$ cat src/rtl/cpu_mem_port.sv
// Memory-side port for the LC-3b multicycle CPU: registers each MAR/MDR request,
// runs it over a req/ack physical bus with timeout abort, and returns a one-cycle mem_resp.
module cpu_mem_port #(
  parameter int unsigned TIMEOUT   = 64,
  parameter int unsigned CNTW      = 16,
  parameter logic [15:0] ERR_RDATA = 16'hDEAD
) (
  input  logic        clk,
  input  logic        rst,
  input  logic        mem_read,
  input  logic        mem_write,
  input  logic [1:0]  mem_byte_enable,
  input  logic [15:0] mem_address,
  input  logic [15:0] mem_wdata,
  output logic [15:0] mem_rdata,
  output logic        mem_resp,
  output logic        pmem_req,
  output logic        pmem_we,
  output logic [15:0] pmem_addr,
  output logic [1:0]  pmem_wmask,
  output logic [15:0] pmem_wdata,
  input  logic [15:0] pmem_rdata,
  input  logic        pmem_ack,
  input  logic        err_clr,
  output logic [1:0]  err_flags
);

  localparam logic [1:0] IDLE = 2'd0;
  localparam logic [1:0] REQ  = 2'd1;
  localparam logic [1:0] RESP = 2'd2;

  localparam logic [CNTW-1:0] CNT_LAST = CNTW'(TIMEOUT - 1);
  localparam logic [CNTW-1:0] CNT_MAX  = {CNTW{1'b1}};

  logic [1:0]      state_q, state_d;
  logic [15:0]     addr_q, addr_d;
  logic            we_q, we_d;
  logic [1:0]      wmask_q, wmask_d;
  logic [15:0]     wdata_q, wdata_d;
  logic [15:0]     rdata_q, rdata_d;
  logic [CNTW-1:0] cnt_q, cnt_d;
  logic [1:0]      err_q, err_d;
  logic            set_timeout, set_conflict;

  always_comb begin
    state_d      = state_q;
    addr_d       = addr_q;
    we_d         = we_q;
    wmask_d      = wmask_q;
    wdata_d      = wdata_q;
    rdata_d      = rdata_q;
    cnt_d        = cnt_q;
    set_timeout  = 1'b0;
    set_conflict = 1'b0;

    unique case (state_q)
      IDLE: begin
        if (mem_read || mem_write) begin
          state_d      = REQ;
          addr_d       = {mem_address[15:1], 1'b0};
          // A read+write conflict is resolved as a write and flagged.
          we_d         = mem_write;
          wmask_d      = mem_write ? mem_byte_enable : 2'b00;
          wdata_d      = mem_wdata;
          cnt_d        = '0;
          set_conflict = mem_read && mem_write;
        end
      end
      REQ: begin
        if (cnt_q != CNT_MAX) begin
          cnt_d = cnt_q + CNTW'(1);
        end
        // Ack on the expiry cycle takes priority over the timeout.
        if (pmem_ack) begin
          state_d = RESP;
          if (!we_q) begin
            rdata_d = pmem_rdata;
          end
        end else if (cnt_q == CNT_LAST) begin
          state_d     = RESP;
          rdata_d     = ERR_RDATA;
          set_timeout = 1'b1;
        end
      end
      RESP: begin
        state_d = IDLE;
      end
      default: begin
        state_d = IDLE;
      end
    endcase
  end

  // Clear first so a same-cycle set survives.
  always_comb begin
    err_d = err_clr ? 2'b00 : err_q;
    if (set_timeout) begin
      err_d[0] = 1'b1;
    end
    if (set_conflict) begin
      err_d[1] = 1'b1;
    end
  end

  always_ff @(posedge clk or posedge rst) begin
    if (rst) begin
      state_q <= IDLE;
      addr_q  <= '0;
      we_q    <= 1'b0;
      wmask_q <= '0;
      wdata_q <= '0;
      rdata_q <= '0;
      cnt_q   <= '0;
      err_q   <= '0;
    end else begin
      state_q <= state_d;
      addr_q  <= addr_d;
      we_q    <= we_d;
      wmask_q <= wmask_d;
      wdata_q <= wdata_d;
      rdata_q <= rdata_d;
      cnt_q   <= cnt_d;
      err_q   <= err_d;
    end
  end

  assign pmem_req   = (state_q == REQ) && !rst;
  assign pmem_we    = we_q;
  assign pmem_addr  = addr_q;
  assign pmem_wmask = wmask_q;
  assign pmem_wdata = wdata_q;
  assign mem_resp   = (state_q == RESP);
  assign mem_rdata  = rdata_q;
  assign err_flags  = err_q;

endmodule

$ cat config.mk
export PLATFORM = asap7
export DESIGN_NAME = cpu_mem_port
export DESIGN_NICKNAME = d
export VERILOG_FILES = /design/src/rtl/cpu_mem_port.sv
export SDC_FILE = /design/constraint.sdc
export NUM_CORES = 1
export LEC_CHECK = 0
export ABC_AREA = 1
export BUFFER_PORTS_ARGS = -buffer_cell BUFx2_ASAP7_75t_R
export CAP_MARGIN = 30
export CORE_UTILIZATION = 25
export CORNER = TC
export CTS_CLUSTER_DIAMETER = 40
export DETAILED_ROUTE_END_ITERATION = 7
export RECOVER_POWER = 25
export SYNTH_ARGS = -nofsm -noshare
export SYNTH_HDL_FRONTEND = slang
export SYNTH_SLANG_ARGS = --single-unit
export TNS_END_PERCENT = 50
$ cat constraint.sdc
# times in ps, capacitances in fF
create_clock -name clk -period 520 [get_ports clk]
set_input_delay 52 -clock clk [delete_from_list [all_inputs] [get_ports clk]]
set_output_delay 52 -clock clk [all_outputs]
set_load 3 [all_outputs]
==> results_dict.tcl, run 1 <==
set metrics [dict create \
    status "finished, final reports clean" \
    grt_max_degree 54 \
    area_delta_synth_final_pct 28.2 \
    intPower_mw 0.417 \
    critPathCaptureType "flop" \
    wirelength_mm 1.13 \
    path_cells "NAND2x1 > INVx2 > AND3x1 > AOI21x1 > AOI21x1" \
    cpPeakStageDelay_ps 78 \
    drcViolationCount 0 \
    worstPathArrival_ps 397 \
    combinationalPowerShare 0.457 \
    p_switching_mw 0.311 \
    ys_top_cells_by_area "DFFASRHQNx1, NOR2x1, INVx1" \
    crit_buf_inv 1 \
    p_sw_frac 0.427 \
    clk_pin_slew_worst_paths_ps 26 \
    gr-usage-all-layers 0.0500 \
    syn_area_um2 54.0 \
    timing.hold.ws_ps 5.09 \
    yosysMostFrequentCell "INVx1" \
    worstSkewPairLatency_ps 65 \
    ys_seq_area_frac 0.491 \
    synth_top_area_frac 0.491 \
    yosysWarnings 1 \
    first_pass_iters 3 \
    fmax_mhz 2930 \
    total_power_mw 0.728 \
    drt_iter0_drc 65 \
    ant_nets 0 \
    grt_overflow 0 \
    post-cts-setup-buffer-count 0 \
    crit_top_cell "AOI21x1" \
    dieHeight_um 16.7 \
    die_x_um 16.7 \
    cpMaxStageDelayCell "DFFASRHQNx1" \
    finalWorstPathRequiredPeriod_ps 342 \
    htree_levels 3 \
    placedCellCount 675 \
    syn_inst 404 \
    dp_hpwl_um 843 \
    viasPerCell 5.54 \
    synth_common_cells "INVx1, DFFASRHQNx1, NOR2x1, AO21x1, NAND2x1" \
    cts_sinks 70 \
    crit_family "simple AND/OR/NAND/NOR gates" \
    drive_above_1_share 0.271 \
    hold_violations 0 \
    m2_length_um 478 \
    io_buffers 108 \
    synth_top_area_cell "DFFASRHQNx1" \
    synth_area_per_cell_um2 0.134 \
    fin_nets 642 \
    cts_buffers 9 \
    cts_tree "done" \
    routedWlPerCell_um 1.61 \
    dieArea_um2 279 \
    multi_input_area_um2 21.7 \
    fillers 1052 \
    vias 3873 \
    routabilityCongestion 0.502 \
    critPathMaxFanout 19 \
    min_path_type "in -> reg" \
    synth_flop_cell "DFFASRHQNx1" \
    grt_pass1_wl_mm 1.78 \
    clockBufferDepth 2 \
    relSlewSlack 0.229 \
    ys_async_sr_fraction 1.00 \
    slew_violations 0 \
    crit_type "reg -> reg" \
    wl_m4_um 91 \
    num_rows 54 \
    whs_path_depth 2 \
    antenna_cells 0 \
    rsz0062_at_grt "false" \
    fin_skew_ps 5.06 \
    ys_types 30 \
    synth_seq_cells 70 \
    power_per_cell_area_nw_per_um2 10500 \
    initial_utilization 0.253 \
    seq_area_um2 26.5 \
    m3WireLength_um 509 \
    worst_pin_slew_ps 247 \
    setup_tns_ps 0 \
    r2r_cells 5 \
    grt_pass1_vias 3617 \
    final-setup-viol-count 0 \
    drv_cap 0 \
    clock_power_share 0.159 \
    vdd_drop_max_mv 2.53 \
    timing.final.crit_share 0.657 \
    cts_root_buf "BUFx4" \
    pin_count 111 \
    power.leakage_nw 44.3 \
    final_cells 699 \
    seqPwrFrac 0.384 \
    fp.coreArea_um2 213 \
    startpoint_type "flop" \
    worstPathRequired_ps 575 \
    cp_num_cells 5 \
]
[kinds of logic after synthesis]
family	after synthesis	synth area share
flip-flops	70	0.491
AO/OA/AOI/OAI	83	0.158
buffers and inverters	113	0.106
AND/OR/NAND/NOR	130	0.225
other	2	0.00162
XOR/XNOR	6	0.0178
[final timing paths]
kind | startpoint | endpoint | slack, ps
min in group asynchronous | rst | cnt_q[2] | 29
worst min register to register | mem_rdata[13] | mem_rdata[13] | 55
worst max register to register | state_q[1] | mem_rdata[15] | 178
worst min-delay path | mem_wdata[2] | pmem_wdata[2] | 5
max in group asynchronous | rst | pmem_wdata[6] | 345
worst max-delay path | state_q[1] | mem_rdata[15] | 178
[cells in the final DEF (no fill, tap or decap), types with 9 or more instances in the layout]
cell type	n
BUFx2	118
INVx1	93
DFFASRHQNx1	70
TIEHIx1	70
NOR2x1	60
AO21x1	42
NAND2x1	29
OAI21x1	20
AOI21x1	13
AND4x1	12
BUFx4	9
[final cells by class]
class                           count  share of cell area
Timing Repair Buffer              120               0.127
Clock buffer                       11              0.0192
Multi-Input combinational cell    219               0.313
Inverter                           95              0.0604
Sequential cell                    70               0.383
Clock inverter                      5             0.00695
Tie cell                           71              0.0449
Tap cell                          108              0.0455
[power by group through the flow]
stage | sequential, mW | clock [mW] | combinational (mW)
2_1_floorplan | 0.276 | 0 | 0.254
3_3_place_gp | 0.284 | 0 | 0.334
3_5_place_dp | 0.284 | 0 | 0.337
4_1_cts | 0.280 | 0.120 | 0.337
5_1_grt | 0.284 | 0.125 | 0.352
6_report | 0.280 | 0.116 | 0.333
[state kept, by name (all words and copies together), names as in the netlist]
| signal | cells |
|---|---|
| pmem_wmask | 2 |
| pmem_wdata | 16 |
| mem_rdata | 16 |
| cnt_q | 16 |
| pmem_we | 1 |
| pmem_addr | 15 |
| err_flags | 2 |
| state_q | 2 |
[routing by layer]
layer  vias to the layer above  track usage  part of all wire
M4                          64       0.0242             0.081
M5                           0       0.0182             0.042
M1                        1530            -                 -
M6                           0            0                 0
M2                        2097        0.114              0.42
M7                           -            0                 0
M3                         182       0.0907              0.45
[stage by stage]
step / cell area, µm² / util / worst slack [ps]
final: 69.2 / 0.324 / 178
after global routing: 69.2 / 0.324 / 154
after CTS: 68.9 / 0.323 / 169
after detailed placement: 67.1 / 0.314 / 173
after global placement: 66.8 / 0.313 / 176
after floorplan: 57.0 / - / 261
[timing repair]
item                                   4_1_cts  5_1_grt
hold buffers                                 0        8
gates resized for setup                      0        0
endpoints found under the hold margin        0        8
No activity file was read; power rests on OpenSTA's default activity.
==> run 2, diff against run 1 <==
clock period = 300 ps   (was 520 ps; I/O delays follow)
==> results_dict.tcl, run 2 (synthesis gave the netlist of run 1 again) <==
set metrics [dict create \
    status "finished, final reports clean" \
    worstPathArrival_ps 248 \
    cpPeakStageDelay_ps 64 \
    area_delta_synth_final_pct 39.9 \
    num_rows 54 \
    cts_sinks 70 \
    min_path_type "in -> reg" \
    finalWorstPathRequiredPeriod_ps 278 \
    dp_slack_ps 23.0 \
    first_pass_iters 3 \
    drcViolationCount 0 \
    dp_hpwl_um 882 \
    crit_buf_inv 3 \
    slew_violations 0 \
    relSlewSlack 0.253 \
    r2r_end "mem_rdata[10]" \
    placedCellCount 688 \
    dieArea_um2 279 \
    final-setup-viol-count 0 \
    final_util 0.354 \
    cts_buffers 9 \
    setup_tns_ps 0 \
    path_cells "INVx1 > NAND2x2 > BUFx4f > NOR2x1 > BUFx2" \
    io_buffers 108 \
    power_per_cell_area_nw_per_um2 17200 \
    routabilityCongestion 0.503 \
    total_power_mw 1.30 \
    clockBufferDepth 2 \
    finalInstanceArea_um2 75.6 \
    dieHeight_um 16.7 \
    timing.final.crit_share 0.927 \
    top_usage_layer "M2" \
    dpl_cell_area_um2 68.3 \
    gr-usage-all-layers 0.0550 \
    cts_tree "done" \
    grt_pass1_wl_mm 1.97 \
    fin_skew_ps 4.23 \
    worstPathRequired_ps 270 \
    cpMaxStageDelayCell "DFFASRHQNx1" \
    worst_pin_slew_ps 239 \
    fin_nets 724 \
    m3_usage 0.107 \
    vias 4246 \
    antenna_cells 0 \
    fin_ws_ps 22.0 \
    worstSkewPairLatency_ps 64 \
    rsz0062_at_grt "false" \
    pin_count 111 \
    layout_commonest_cell "BUFx2" \
    cts_root_buf "BUFx4" \
    critPathCaptureType "output port" \
    reg2reg_from "state_q[0]" \
    fmax_mhz 3600 \
    drt_iter0_drc 93 \
    ant_nets 0 \
    drv_cap 0 \
    power.leakage_nw 51.5 \
    initial_utilization 0.253 \
    crit_end "pmem_req" \
    crit_family "buffers and inverters" \
    cp_num_cells 5 \
    critPathMaxFanout 11 \
    grt_overflow 0 \
    r2r_slack_ps 25 \
    die_x_um 16.7 \
    use_m4 0.0175 \
    final_cells 781 \
    fp.coreArea_um2 213 \
    crit_start "state_q[0]" \
    vdd_drop_max_mv 4.67 \
    r2r_cells 7 \
    hold_violations 0 \
    htree_levels 3 \
    layout_common_cells "BUFx2, INVx1, DFFASRHQNx1, TIEHIx1, NOR2x1" \
    viasPerCell 5.44 \
    timing.hold.ws_ps 9.51 \
    grt_pass1_vias 4056 \
    wirelength_mm 1.22 \
    m2_usage 0.125 \
    drive_above_1_share 0.360 \
    clk_pin_slew_worst_paths_ps 23 \
    grt_max_degree 54 \
    routedWlPerCell_um 1.56 \
    startpoint_type "flop" \
    crit_type "reg -> out" \
]
run 2: changes by cell type in the layout (fill, tap and decap cells not counted), sizes merged:
cell	change
BUF	+83
INV	-1
run 2: routing by layer:
metal	share of wire	wire length [µm]	vias to the layer above
M1	-	-	1694
M2	0.41	498	2271
M3	0.48	585	218
M4	0.073	89	63
M5	0.038	47	0
M6	0	0	0
M7	0	0	-
run 2: worst min-delay path by stage:
stage / slack, ps / from / cells past startpoint / endpoint
floorplan: 38 / mem_address[14] / 1 / pmem_addr[14]
global placement: 55 / mem_address[15] / 2 / pmem_addr[15]
detailed placement: 55 / mem_wdata[1] / 2 / pmem_wdata[1]
CTS: 0.07 / mem_wdata[5] / 3 / pmem_wdata[5]
global route: 6 / pmem_rdata[5] / 4 / mem_rdata[5]
finish: 10 / pmem_rdata[7] / 4 / mem_rdata[7]
run 2: what timing repair did:
item | in CTS | in global routing
hold buffers | 73 | 3
resized for setup | 2 | 0
setup buffers | 1 | 0
hold endpoints to repair | 57 | 3
setup endpoints to repair | 1 | 0
run 2: cell type report:
type | instances | area (µm²)
inverters | 95 | 4.17
fillers | 1093 | 138
clock buffers | 12 | 1.40
repair buffers | 202 | 15.2
clock inverters | 4 | 0.335
multi-input cells | 219 | 21.7
tie cells | 71 | 3.11
well taps | 108 | 3.15
flip-flops and latches | 70 | 26.5
run 2: worst register-to-register path: stages, from the launching register on:
cell	delay (ps)
DFFASRHQNx1	66
INVx1	30
NAND2x2	15
BUFx3	30
INVx2	13
AND3x1	30
AOI21x1	42
AOI21x1	31
run 2: where the power goes:
part           total [mW]  switching [mW]  internal, mW  leakage [nW]
Combinational       0.626           0.362         0.264          37.7
Sequential          0.478          0.0796         0.399          11.7
Clock               0.196           0.105        0.0909          2.14
Total                1.30           0.546         0.754          51.5
==> run 3, diff against run 2 <==
CORE_UTILIZATION = 40   (was 25)
GPL_TIMING_DRIVEN = 0   (was not set)
PLACE_DENSITY = 0.67   (was not set)
==> results_dict.tcl, run 3 (synthesis gave the netlist of run 1 again) <==
set metrics [dict create \
    worst_pin_slew_ps 176 \
    fillers 689 \
    drt_iter0_drc 93 \
    worstPathArrival_ps 345 \
    drv_cap 0 \
    viasPerCell 5.72 \
    seqPwrFrac 0.371 \
    final-setup-viol-count 0 \
    rsz0062_at_grt "false" \
    finalWorstPathRequiredPeriod_ps 288 \
    fp.coreArea_um2 131 \
    vdd_drop_max_mv 5.05 \
    grt_pass1_vias 4158 \
    hold_violations 0 \
    dieArea_um2 186 \
    initial_utilization 0.412 \
    timing.hold.ws_ps 4.79 \
    num_rows 42 \
    fmax_mhz 3470 \
    die_x_um 13.6 \
    grt_pass1_wl_mm 1.87 \
    fin_ws_ps 12.2 \
    drcViolationCount 0 \
    path_cells "NOR2x2 > NAND2x2 > NOR2x2 > NAND2x2 > OAI21x1 > BUFx6f > NAND2x1 > OAI21x1" \
    antenna_cells 0 \
    dieHeight_um 13.6 \
    clk_pin_slew_worst_paths_ps 23 \
    clock_power_share 0.147 \
    io_buffers 108 \
    timing.final.crit_share 0.959 \
    crit_type "reg -> reg" \
    gr-usage-all-layers 0.0796 \
    cts_buffers 9 \
    post-cts-setup-buffer-count 0 \
    p_sw_frac 0.424 \
    layout_commonest_cell "BUFx2" \
    layout_common_cells "BUFx2, INVx1, DFFASRHQNx1, TIEHIx1, NOR2x1" \
    routedWlPerCell_um 1.62 \
    cpMaxStageDelayCell "DFFASRHQNx1" \
    area_delta_synth_final_pct 37.8 \
    dp_hpwl_um 880 \
    intPower_mw 0.746 \
    critPathCaptureType "flop" \
    drive_above_1_share 0.352 \
    fin_skew_ps 4.26 \
    cts_sinks 70 \
    clockBufferDepth 2 \
    power.leakage_nw 50.7 \
    fin_nets 718 \
    cpPeakStageDelay_ps 75 \
    worstSkewPairLatency_ps 63 \
    pin_count 111 \
    status "finished, final reports clean" \
    setup_tns_ps 0 \
    grt_overflow 0 \
    slew_violations 0 \
    wirelength_mm 1.21 \
    relSlewSlack 0.451 \
    vias 4298 \
    startpoint_type "flop" \
    cts_tree "done" \
    combinationalPowerShare 0.482 \
    ant_nets 0 \
    routabilityCongestion 0.538 \
    htree_levels 3 \
    cts_root_buf "BUFx4" \
    worstPathRequired_ps 357 \
    power_per_cell_area_nw_per_um2 17400 \
    dp_slack_ps 12.2 \
    p_switching_mw 0.550 \
    first_pass_iters 4 \
    min_path_type "in -> reg" \
    total_power_mw 1.30 \
    critPathMaxFanout 10 \
    grt_max_degree 28 \
]
==> run 3: metal layers <==
metal | share of wire | up-vias | wire, µm | global-route usage
M7 | 0 | - | 0 | 0
M6 | 0 | 0 | 0 | 0
M5 | 0.063 | 0 | 77 | 0.0377
M4 | 0.10 | 72 | 123 | 0.0256
M3 | 0.49 | 255 | 598 | 0.163
M2 | 0.34 | 2289 | 414 | 0.164
M1 | - | 1682 | - | -
==> run 3: power by group through the flow <==
stage	Sequential (mW)	Clock (mW)	Combinational (mW)
2_1_floorplan	0.479	0	0.440
3_3_place_gp	0.486	0	0.604
3_5_place_dp	0.488	0	0.612
4_1_cts	0.480	0.194	0.620
5_1_grt	0.488	0.202	0.655
6_report	0.481	0.190	0.625
==> run 3: critical path: cells and delay by family, from the launching register on <==
family | cells | cell delay [ps]
and+or+nand+nor | 5 | 134
DFF | 1 | 75
AOI/OAI and AO/OA | 2 | 38
buffers and inverters | 1 | 31
==> run 3: final timing paths <==
| kind | from | endpoint | slack, ps | depth (start not counted) |
|---|---|---|---|---|
| min reg2reg | mem_rdata[13] | mem_rdata[13] | 56 | 1 |
| min in group asynchronous | rst | cnt_q[9] | 23 | 3 |
| min | mem_byte_enable[1] | pmem_wmask[1] | 5 | 3 |
| max in group asynchronous | rst | pmem_addr[9] | 95 | 5 |
| max reg2reg | cnt_q[0] | cnt_q[11] | 12 | 8 |
| max | cnt_q[0] | cnt_q[11] | 12 | 8 |
==> run 3: per-stage QoR <==
stage | cells | cell area [µm²] | util
2_1_floorplan | 473 | 57.0 | -
5_1_grt | 751 | 74.4 | 0.568
3_3_place_gp | 665 | 67.4 | 0.514
6_report | 751 | 74.4 | 0.568
4_1_cts | 731 | 73.2 | 0.559
3_5_place_dp | 667 | 68.0 | 0.519
==> run 3: final cells by class <==
class	instances	area, µm²	area share
Clock buffer	12	1.37	0.0184
Multi-Input combinational cell	219	21.7	0.291
Clock inverter	4	0.350	0.00470
Tie cell	71	3.11	0.0417
Inverter	95	4.17	0.0560
Timing Repair Buffer	179	13.3	0.179
Buffer	17	1.47	0.0198
Tap cell	84	2.45	0.0329
Sequential cell	70	26.5	0.357
==> run 3: what timing repair did <==
item | 4_1_cts | 5_1_grt
hold buffers | 49 | 20
gates resized for setup | 0 | 2
hold endpoints to repair | 59 | 20
setup endpoints to repair | 1 | 4
pin swaps | 0 | 0
